## config.mk

```make
export PLATFORM = ihp-sg13g2
export DESIGN_NAME = mips_fetch_unit
export DESIGN_NICKNAME = d
export VERILOG_FILES = /design/src/rtl/mips_fetch_unit_pkg.sv /design/src/rtl/mips_fetch_unit_next_pc.sv /design/src/rtl/mips_fetch_unit.sv
export SDC_FILE = /design/constraint.sdc
export NUM_CORES = 1
export LEC_CHECK = 0
export ABC_AREA = 1
export ABC_CLOCK_PERIOD_IN_PS = 3400
export CAP_MARGIN = 20
export CORE_UTILIZATION = 50
export CTS_BUF_LIST = sg13g2_buf_4 sg13g2_buf_8 sg13g2_buf_16
export DETAILED_ROUTE_END_ITERATION = 12
export DONT_BUFFER_PORTS = 1
export PLACE_DENSITY = 0.73
export REMOVE_ABC_BUFFERS = 1
export SYNTH_ARGS = -nofsm -noshare
export SYNTH_HDL_FRONTEND = slang
export SYNTH_SLANG_ARGS = --single-unit
```

## constraint.sdc

```tcl
create_clock -name clk -period 3.4 [get_ports clk]
set_input_delay 0.51 -clock clk [delete_from_list [all_inputs] [get_ports clk]]
set_output_delay 0.51 -clock clk [all_outputs]
set_load 0.05 [all_outputs]
```

## src/rtl/mips_fetch_unit_pkg.sv

```systemverilog
// Shared single-cycle MIPS definitions: opcode field encodings, fetch FSM states
// and the NOP instruction word.
package MIPS_SC_Definitions;

  typedef enum logic [5:0] {
    OP_RTYPE = 6'h00,
    OP_J     = 6'h02,
    OP_JAL   = 6'h03,
    OP_BEQ   = 6'h04,
    OP_BNE   = 6'h05,
    OP_ADDI  = 6'h08,
    OP_ADDIU = 6'h09,
    OP_SLTI  = 6'h0A,
    OP_ANDI  = 6'h0C,
    OP_ORI   = 6'h0D,
    OP_LUI   = 6'h0F,
    OP_LW    = 6'h23,
    OP_SW    = 6'h2B
  } opcode_t;

  typedef logic [1:0] fetch_state_t;
  localparam fetch_state_t IDLE  = 2'd0;
  localparam fetch_state_t FETCH = 2'd1;
  localparam fetch_state_t HOLD  = 2'd2;

  localparam logic [31:0] NOP = 32'h0000_0000;

endpackage

```

## src/rtl/mips_fetch_unit_next_pc.sv

```systemverilog
// Next-PC selection for the fetch stage: jump beats taken branch beats sequential.
module mips_next_pc
  import MIPS_SC_Definitions::*;
(
  input  logic [31:0] pc_plus4_i,
  input  logic [25:0] jindex_i,
  input  logic        jump_i,
  input  logic        branch_taken_i,
  input  logic [31:0] branch_target_i,
  output logic [31:0] next_pc_o
);

  logic [31:0] jump_pc;
  logic [31:0] branch_pc;

  // J-type target keeps the region bits of the delay-slot address.
  assign jump_pc   = {pc_plus4_i[31:28], jindex_i, 2'b00};
  assign branch_pc = branch_target_i & 32'hFFFF_FFFC;

  always_comb begin
    next_pc_o = pc_plus4_i;
    if (jump_i) begin
      next_pc_o = jump_pc;
    end else if (branch_taken_i) begin
      next_pc_o = branch_pc;
    end
  end

endmodule

```

## src/rtl/mips_fetch_unit.sv

```systemverilog
// Instruction fetch stage: PC register, imem request/valid handshake and a
// one-entry instruction holding register presented to decode.
module mips_fetch_unit
  import MIPS_SC_Definitions::*;
#(
  parameter logic [31:0] RESET_PC = 32'h0000_0000
) (
  input  logic        clk,
  input  logic        rst,
  output logic        imem_req,
  output logic [31:0] imem_addr,
  input  logic        imem_rvalid,
  input  logic [31:0] imem_rdata,
  output logic        instr_valid,
  input  logic        instr_ready,
  output logic [31:0] instr,
  output opcode_t     opcode,
  output logic [31:0] pc,
  output logic [31:0] pc_plus4,
  input  logic        branch_taken,
  input  logic [31:0] branch_target,
  input  logic        jump
);

  fetch_state_t state_q, state_d;
  logic [31:0]  pc_q, pc_d;
  logic [31:0]  instr_q, instr_d;
  logic [31:0]  pc_plus4_w;
  logic [31:0]  next_pc_w;

  assign pc_plus4_w = pc_q + 32'd4;

  mips_next_pc u_next_pc (
    .pc_plus4_i      (pc_plus4_w),
    .jindex_i        (instr_q[25:0]),
    .jump_i          (jump),
    .branch_taken_i  (branch_taken),
    .branch_target_i (branch_target),
    .next_pc_o       (next_pc_w)
  );

  always_comb begin
    state_d = state_q;
    pc_d    = pc_q;
    instr_d = instr_q;
    case (state_q)
      IDLE: state_d = FETCH;
      FETCH: begin
        if (imem_rvalid) begin
          instr_d = imem_rdata;
          state_d = HOLD;
        end
      end
      HOLD: begin
        // Redirect inputs only matter on the consume edge.
        if (instr_ready) begin
          pc_d    = next_pc_w;
          state_d = FETCH;
        end
      end
      default: state_d = IDLE;
    endcase
  end

  always_ff @(posedge clk) begin
    if (rst) begin
      state_q <= IDLE;
      pc_q    <= RESET_PC;
      instr_q <= NOP;
    end else begin
      state_q <= state_d;
      pc_q    <= pc_d;
      instr_q <= instr_d;
    end
  end

  assign imem_req    = (state_q == FETCH);
  assign imem_addr   = pc_q;
  assign instr_valid = (state_q == HOLD);
  assign instr       = instr_q;
  assign opcode      = opcode_t'(instr_q[31:26]);
  assign pc          = pc_q;
  assign pc_plus4    = pc_plus4_w;

endmodule
```

==> impl_metrics.yaml, run 1 <==
grt:
  antenna_found_initial: 0
  grtUsageTotal_pct: 9.14
  busiest_layer: "Metal2"
  metal2_usage_pct: 23.7
  grt_overflow: 0
  grt_pass1_vias: 3192
  grt_pass1_wl_mm: 22.4
  grtUsagemetal3_pct: 13.9
  use_metal4_pct: 0.0206
  grt_max_degree: 31
pwr:
  ir_drop_uv: 2710
  p_sw_mw: 0.448
  power_frac_clock_pct: 43.4
  p_leak_nw: 338
  switching_share_pct: 19.8
  fin_total_pwr_mw: 2.26
  p_per_area_nw_per_um2: 284
  internal-power_mw: 1.81
  p_seq_share_pct: 51.1
  power_frac_comb_pct: 5.5
sta:
  period_share_pct: 95.0
  setup_viol: 0
  max-slew-margin-rel_pct: 77.3
  min_period_ps: 3230
  tns_ps: 0
  rsz0062_at_grt: "true"
  drv_fanout: 1
  fin_skew_ps: 4.51
  slew_violations: 0
  max_freq_ghz: 0.310
  worst_pin_slew_ps: 568
  final-hold-violation-count: 0
outcome:
  status: "complete, but fails checks"
  violations: "fanout limit"
synthesis:
  synth_top_area_share_pct: 47.7
  synthDistinctLibCells: 28
  synth_cells: 446
  syn_area_per_cell_sq_um: 14.7
  synth_area_leader_cell: "dfrbpq_1"
  syn_area_sq_um: 6570
  synth_warnings: 1
  synth-seq-area-share_pct: 47.7
  ys_ff_latch: 64
  yosys-top-cells-area: "dfrbpq_1 (48%), a221oi_1 (11%), buf_1 (7.3%)"
critical_path:
  reg2reg_slack_ps: 790
  arrival_ps: 2720
  endpoint_kind: "output pin"
  rr_startpoint: "imem_addr[3]"
  crit_required_ps: 2890
  r2r-end: "imem_addr[24]"
  start_kind: "register"
  criticalPathCategory: "reg2out"
  reg2regPathDepth: 18
  crit_fanout: 3
placement:
  dp.final_hpwl_mm: 12.1
  dpl_cell_area_sq_um: 6970
  place.port_buffers: 0
  place.gp.congestion: 0.555
clock_network:
  cts_buffers: 17
  htreeDepth: 4
  cts_buffer_depth: 2
  insertion_delay_ps: 450
  cts_tree: "built"
  cts_sinks: 64
  hold_buffers: 0
  root_buffer: "buf_4"
  clkSlewWorstSetupHoldPaths_ps: 30
floorplan:
  ioPinCount: 206
  start_util_pct: 52.5
  tap_cells: 0
  fp.dieW_um: 150
  row_count: 29
  die_height_um: 150
  fp.coreArea_sq_um: 12500
  die_area_sq_um: 22400
hold_path:
  min-delay-start: "rst"
  min_path_type: "in2reg"
  min_to: "imem_addr[30]"
  hold_depth: 1
route:
  firstDrtPassIters: 5
  route.detailed.drc: 0
  num_vias: 3307
  wl_per_cell_um: 28.1
  dr.first_iter.drc_count: 200
  vias_per_cell: 6.12
  ant_nets: 0
  wl_mm: 15.2
layout:
  fin_nets: 612
  diodes: 0
  num-fill-cells: 620
  postLayoutCellArea_sq_um: 7960
  seqCellArea_sq_um: 3140
  layout-drive-gt1-share_pct: 7.59
  syn_to_final_growth_pct: 21.1
  multi_input_area_sq_um: 2520
  final_util_pct: 63.5
job:
  max_cap_violations: 0
[layer usage]
layer,part of all wire [%],wire length [um]
Metal2,53,8060
Metal3,43,6500
Metal4,4.1,629
Metal5,0,0
[through the flow]
| step | hold WS, ps | cells | setup WS [ps] |
|---|---|---|---|
| final | 111 | 540 | 171 |
| after global routing | 102 | 540 | -59.4 |
| after CTS | 117 | 522 | 20.8 |
| after detailed placement | 324 | 495 | 0.917 |
| after global placement | 315 | 495 | 117 |
| after floorplan | 329 | 445 | 57.7 |
[worst max path at each step]
stage,cells after the start,start,to
3_3_place_gp,14,imem_addr[4],pc_plus4[30]
5_1_grt,21,imem_addr[3],pc_plus4[19]
4_1_cts,16,imem_addr[3],pc_plus4[31]
6_report,21,imem_addr[3],pc_plus4[19]
2_1_floorplan,13,imem_addr[3],pc_plus4[31]
3_5_place_dp,13,imem_addr[4],pc_plus4[31]
[repair_timing]
action                                  4_1_cts  5_1_grt
endpoints found under the setup margin       10        9
resized for setup                             0        6
pin swaps                                     5       12
hold endpoints to repair                      0        0
setup buffers                                10       18
[cells in the final DEF, fill, tap and decap left out, drive strengths merged, types with 6 or more instances in the layout]
master  count
a221oi     48
inv        68
tielo       6
tiehi      64
dfrbpq     64
buf        95
nor2       21
nand2      46
a21oi      43
o21ai      40
xnor2      18
[final cells by class]
type	instances	share of cell area (%)
inverters	68	4.67
flip-flops and latches	64	39.4
repair buffers	78	8.50
multi-input cells	243	31.7
clock buffers	17	9.30
tie cells	70	6.38
[cells by family after synthesis]
logic type                count (synthesis)  synth area share (%)
DFF                                      64                  47.7
other                                     2                 0.221
AOI/OAI and AO/OA                       135                  22.8
buffers and inverters                   137                  13.8
xor gates and xnor gates                 19                  4.20
and+or+nand+nor                          89                  11.3
[Yosys cell counts, drive strengths merged]
library cell,n
a21o,1
a21oi,43
a221oi,48
a22oi,3
and2,1
buf,68
dfrbpq,64
dlygate4sd1,1
inv,68
nand2,46
nand2b,3
nand3,4
nand4,5
nor2,21
nor2b,3
nor3,5
o21ai,40
or2,1
tiehi,1
tielo,1
xnor2,18
xor2,1
[worst max-delay path, cell delays in order, from the launching register on]
cell	delay (ps)
dfrbpq_1	190
nand3_1	120
nor3_2	120
nand4_1	100
buf_2	110
nor3_2	110
nand4_1	110
buf_2	110
nor3_2	110
buf_1	90
buf_1	70
buf_1	70
buf_1	70
buf_1	70
buf_1	70
buf_1	70
buf_1	70
buf_1	90
nand2_1	80
nor2_1	120
xnor2_1	150
buf_4	170
[power by group through the flow]
stage,logic [mW],clock network [mW],registers (mW)
after floorplan,0.0823,0,1.17
after global placement,0.121,0,1.16
after detailed placement,0.123,0,1.17
after CTS,0.124,0.992,1.16
after global routing,0.139,1.03,1.16
final,0.125,0.979,1.15
[state kept, by name, indices dropped and copies added (netlist names)]
register	count
imem_addr	30
state_q	2
instr	32
No activity file was read; power rests on OpenSTA's default activity.
==> run 2: changes to the inputs <==
- SYNTH_HIERARCHICAL: unset -> 1
==> impl_metrics.yaml, run 2 <==
outcome:
  status: "complete, but fails checks"
  violations: "fanout limit"
pwr:
  switching_share_pct: 21.0
  fin_total_pwr_mw: 2.36
  power_frac_clock_pct: 43.3
  p_sw_mw: 0.497
  power_frac_comb_pct: 6.3
  p_seq_share_pct: 50.4
  p_per_area_nw_per_um2: 277
  internal-power_mw: 1.87
  p_leak_nw: 385
  ir_drop_uv: 4570
critical_path:
  cp-endpoint: "pc_plus4[29]"
  r2r-end: "imem_addr[29]"
  worstPathCellList: "nand2_2, nor3_2, nand4_1, buf_2, nor3_2, nand4_1, nor3_2, nand4_1, buf_2, nor3_2, nand3_1, buf_4, nor3_2, xor2_1"
  critPathSlowestCell: "xor2_1"
  start_kind: "register"
  slowest_delay_ps: 440
  cpMostUsedCell: "nor3_2"
  criticalPathCategory: "reg2out"
  reg2reg_slack_ps: 660
  endpoint_kind: "output pin"
  rr_startpoint: "imem_addr[2]"
  reg2regPathDepth: 18
  arrival_ps: 2750
  crit_fanout: 4
  crit_start: "imem_addr[2]"
  crit_required_ps: 2890
clock_network:
  hold_buffers: 0
  clkSlewWorstSetupHoldPaths_ps: 30
  cts_buffers: 17
  insertion_delay_ps: 450
  cts_sinks: 66
  root_buffer: "buf_4"
  cts_buffer_depth: 2
  cts_tree: "built"
  htreeDepth: 4
grt:
  grtUsageTotal_pct: 9.02
  grt_pass1_vias: 3413
  grt_pass1_wl_mm: 24.3
  grt_overflow: 0
  grt_max_degree: 29
  antenna_found_initial: 0
sta:
  worst_pin_slew_ps: 676
  rsz0062_at_grt: "true"
  min_period_ps: 3260
  fin_skew_ps: 7.48
  period_share_pct: 96.0
  max-slew-margin-rel_pct: 73.0
  max_freq_ghz: 0.306
  setup_viol: 0
  final-hold-violation-count: 0
  tns_ps: 0
  slew_violations: 0
  drv_fanout: 1
route:
  wl_mm: 16.2
  wl_per_cell_um: 25.1
  vias_per_cell: 5.43
  dr.first_iter.drc_count: 138
  firstDrtPassIters: 4
  num_vias: 3506
  route.detailed.drc: 0
  ant_nets: 0
layout:
  postLayoutCellArea_sq_um: 8520
  diodes: 0
  layout-drive-gt1-share_pct: 6.66
  final_util_pct: 60.8
  num-fill-cells: 781
  syn_to_final_growth_pct: 18.3
  fin_nets: 704
  multi_input_area_sq_um: 2920
  mostFrequentLayoutCell: "inv_1"
  seqCellArea_sq_um: 3240
  mostFrequentLayoutCells: "inv_1 (99), a21oi_1 (72), o21ai_1 (70), buf_1 (69), tiehi (66)"
floorplan:
  start_util_pct: 51.4
  tap_cells: 0
  die_height_um: 155
  row_count: 31
  ioPinCount: 206
  fp.coreArea_sq_um: 14000
  fp.dieW_um: 155
  die_area_sq_um: 24000
placement:
  dp.final_hpwl_mm: 12.7
  place.port_buffers: 0
  dpl_cell_area_sq_um: 7530
  place.gp.congestion: 0.546
job:
  max_cap_violations: 0
synthesis:
  synth_most_common_cell: "inv_1"
  synth_area_leader_cell: "dfrbpq_1"
  synth-seq-area-share_pct: 44.9
  muxShareOfSynthArea_pct: 0
  synth_top_area_share_pct: 44.9
  synthFlopType: "dfrbpq_1"
  synthSimpleGateAreaFrac_pct: 19.3
  syn_area_sq_um: 7200
  syn_area_per_cell_sq_um: 13.2
  synth_warnings: 4
  synthXorXnorAreaFrac_pct: 3.02
  synth_compound_area_share_pct: 18.0
  synth_comb_area_leader: "simple AND/OR/NAND/NOR gates"
  ys_ff_latch: 66
  synth_common_cells: "inv_1 (85), a21oi_1 (72), o21ai_1 (70), dfrbpq_1 (66), nand2_1 (66)"
  synth_cells: 545
  synthDistinctLibCells: 23
  yosys-top-cells-area: "dfrbpq_1 (45%), a21oi_1 (9.1%), o21ai_1 (8.8%)"
hold_path:
  min_path_type: "in2reg"
run 2: cell count changes after synthesis, moves of 3 or more:
cell | previous run | this run
buf_8 | 1 | 4
inv_1 | 67 | 85
nand3_1 | 4 | 59
nand2_1 | 45 | 66
xor2_1 | 1 | 8
o21ai_1 | 40 | 70
nor2_1 | 21 | 15
a21oi_1 | 42 | 72
nor2b_1 | 3 | 6
xnor2_1 | 18 | 7
a221oi_1 | 48 | 0
run 2: worst min path at each step:
stage,startpoint,endpoint,depth (start not counted)
after global placement,state_q[0],state_q[0],3
final,rst,state_q[1],1
after detailed placement,state_q[0],state_q[0],3
after CTS,rst,state_q[1],1
after global routing,rst,state_q[1],1
after floorplan,state_q[0],state_q[0],3
run 2: timing repair:
action	in CTS	in global routing
pin swaps	3	10
setup buffers	7	13
setup endpoints to repair	7	6
resized for setup	0	6
run 2: critical path, delay by kind of cell (launching register included):
family / cells / cell delay (ps)
simple gates: 10 / 1320
buf+inv: 3 / 360
flops: 1 / 190
xor+xnor: 1 / 440
run 2: layer usage:
layer   vias to the layer above  GRT usage [%]  wire, um  share of wire, %
Metal2                     1547           22.6      8890                55
Metal1                     1895              -         -                 -
Metal4                        0          0.248       345               2.1
Metal3                       64           14.2      6960                43
Metal5                        -              0         0                 0
run 2: kinds of logic after synthesis:
| group | after synthesis |
|---|---|
| compound gates | 143 |
| xor+xnor | 15 |
| buf+inv | 157 |
| flops | 66 |
| other cells | 1 |
| simple gates | 163 |
run 2: power groups by stage:
stage               Clock (mW)  Sequential [mW]  Combinational (mW)
floorplan                    0             1.21              0.0983
global placement             0             1.20               0.145
detailed placement           0             1.20               0.148
CTS                       1.04             1.19               0.149
global route              1.08             1.19               0.168
finish                    1.02             1.19               0.150
run 2: layout make-up:
type | instances | area share [%]
Clock buffer | 17 | 8.69
Clock inverter | 14 | 0.894
Inverter | 87 | 5.60
Multi-Input combinational cell | 321 | 34.3
Sequential cell | 66 | 38.0
Tie cell | 66 | 5.62
Timing Repair Buffer | 75 | 6.92
run 2: metrics by stage:
stage,instances,setup WS (ps),hold WS (ps)
after global routing,646,-62.6,82.5
after CTS,633,34.6,96.5
final,646,135,112
after floorplan,540,122,342
after global placement,595,114,357
after detailed placement,595,46.4,362
==> run 3: changes to the inputs <==
- CTS_BUF_LIST: sg13g2_buf_4 sg13g2_buf_8 sg13g2_buf_16 -> sg13g2_buf_8
- PLACE_DENSITY: 0.73 -> 0.69
- SKIP_LAST_GASP: unset -> 1
==> impl_metrics.yaml, run 3 (synthesis gave the netlist of run 2 again) <==
job:
  max_cap_violations: 0
route:
  route.detailed.drc: 0
  num_vias: 3414
  ant_nets: 0
  wl_metal3_mm: 7.25
  wl_per_cell_um: 25.4
  dr_wl_metal4_um: 323
  metal2Wirelength_mm: 8.53
  firstDrtPassIters: 4
  dr.first_iter.drc_count: 169
  top_layer: "Metal4"
  vias_per_cell: 5.39
  wl_mm: 16.1
outcome:
  status: "complete, but fails checks"
  violations: "fanout limit"
floorplan:
  fp.coreArea_sq_um: 14000
  die_area_sq_um: 24000
  tap_cells: 0
  fp.dieW_um: 155
  row_count: 31
  die_height_um: 155
  start_util_pct: 51.4
  ioPinCount: 206
critical_path:
  slowest_delay_ps: 450
  cpMostUsedCell: "nor3_2"
  crit_fanout: 5
  start_kind: "register"
  worst-path-buf-inv: 4
  worst_path_dominant_cell_family: "simple AND/OR/NAND/NOR gates"
  arrival_ps: 2660
  criticalPathCategory: "reg2out"
  crit_required_ps: 2890
  path_depth: 15
  endpoint_kind: "output pin"
  worstPathCellList: "nand2_2, nor3_2, nand4_1, buf_2, nor3_2, nand4_1, buf_2, nor3_2, nand4_1, buf_2, nor3_2, nand3_1, buf_4, nor3_2, xor2_1"
  critPathSlowestCell: "xor2_1"
  reg2regPathDepth: 19
sta:
  min_period_ps: 3170
  fin_skew_ps: 4.01
  setup_viol: 0
  tns_ps: 0
  worst_pin_slew_ps: 685
  final-hold-violation-count: 0
  slew_violations: 0
  max_freq_ghz: 0.315
  rsz0062_at_grt: "false"
  period_share_pct: 93.2
  drv_fanout: 1
  max-slew-margin-rel_pct: 72.7
layout:
  layout-drive-gt1-share_pct: 5.85
  fin_nets: 691
  mostFrequentLayoutCells: "inv_1 (99), a21oi_1 (72), o21ai_1 (70)"
  diodes: 0
  mostFrequentLayoutCell: "inv_1"
  syn_to_final_growth_pct: 12.0
clock_network:
  htreeDepth: 4
  cts_sinks: 66
  cts_resized: 0
  insertion_delay_ps: 220
  cts_buffers: 17
  hold_buffers: 0
  cts_buffer_depth: 2
  root_buffer: "buf_8"
  cts_tree: "built"
  clkSlewWorstSetupHoldPaths_ps: 30
placement:
  place.port_buffers: 0
  place.gp.congestion: 0.544
  dp.final_hpwl_mm: 12.8
grt:
  grt_max_degree: 29
  grt_overflow: 0
  grtUsageTotal_pct: 9.07
  grt_pass1_vias: 3316
  grt_pass1_wl_mm: 24.1
  antenna_found_initial: 0
pwr:
  fin_total_pwr_mw: 1.94
  p_leak_nw: 401
  p_per_area_nw_per_um2: 241
  ir_drop_uv: 2820
hold_path:
  hold_depth: 1
  min_path_type: "in2reg"
-- run 3: power by group --
| group | internal [mW] | total [mW] | switching [mW] |
|---|---|---|---|
| Combinational | 0.0377 | 0.147 | 0.110 |
| Sequential | 1.10 | 1.19 | 0.0933 |
| Clock | 0.375 | 0.600 | 0.225 |
-- run 3: path summary, 6_finish.rpt --
path	start	to	slack (ps)
worst min-delay path	rst	state_q[0]	340
worst min register to register	state_q[0]	state_q[0]	380
worst max-delay path	imem_addr[3]	pc_plus4[29]	230
worst max register to register	imem_addr[3]	imem_addr[29]	530
-- run 3: cell type report --
| class | count | area, sq um |
|---|---|---|
| Timing Repair Buffer | 62 | 495 |
| Clock buffer | 17 | 401 |
| Inverter | 87 | 477 |
| Multi-Input combinational cell | 321 | 2910 |
| Fill cell | 806 | 5940 |
| Clock inverter | 14 | 76.2 |
| Tie cell | 66 | 479 |
| Sequential cell | 66 | 3230 |
-- run 3: per-layer routing --
layer | vias to the layer above | GRT usage [%]
Metal5 | - | 0
Metal1 | 1876 | -
Metal2 | 1467 | 22.5
Metal4 | 0 | 0
Metal3 | 71 | 14.7
-- run 3: timing repair --
item,in CTS,in global routing
setup buffers,4,5
pin swaps,1,2
endpoints found under the setup margin,6,6
endpoints found under the hold margin,0,0
-- run 3: stage by stage --
step	util [%]	setup slack, ps	hold WS, ps	instances	area, sq um
2_1_floorplan	-	122	342	540	7100
3_3_place_gp	53.6	99.4	356	593	7510
3_5_place_dp	53.6	23.0	372	593	7510
4_1_cts	57.3	45.3	329	628	8030
5_1_grt	57.6	14.0	322	633	8070
6_report	57.6	230	341	633	8070
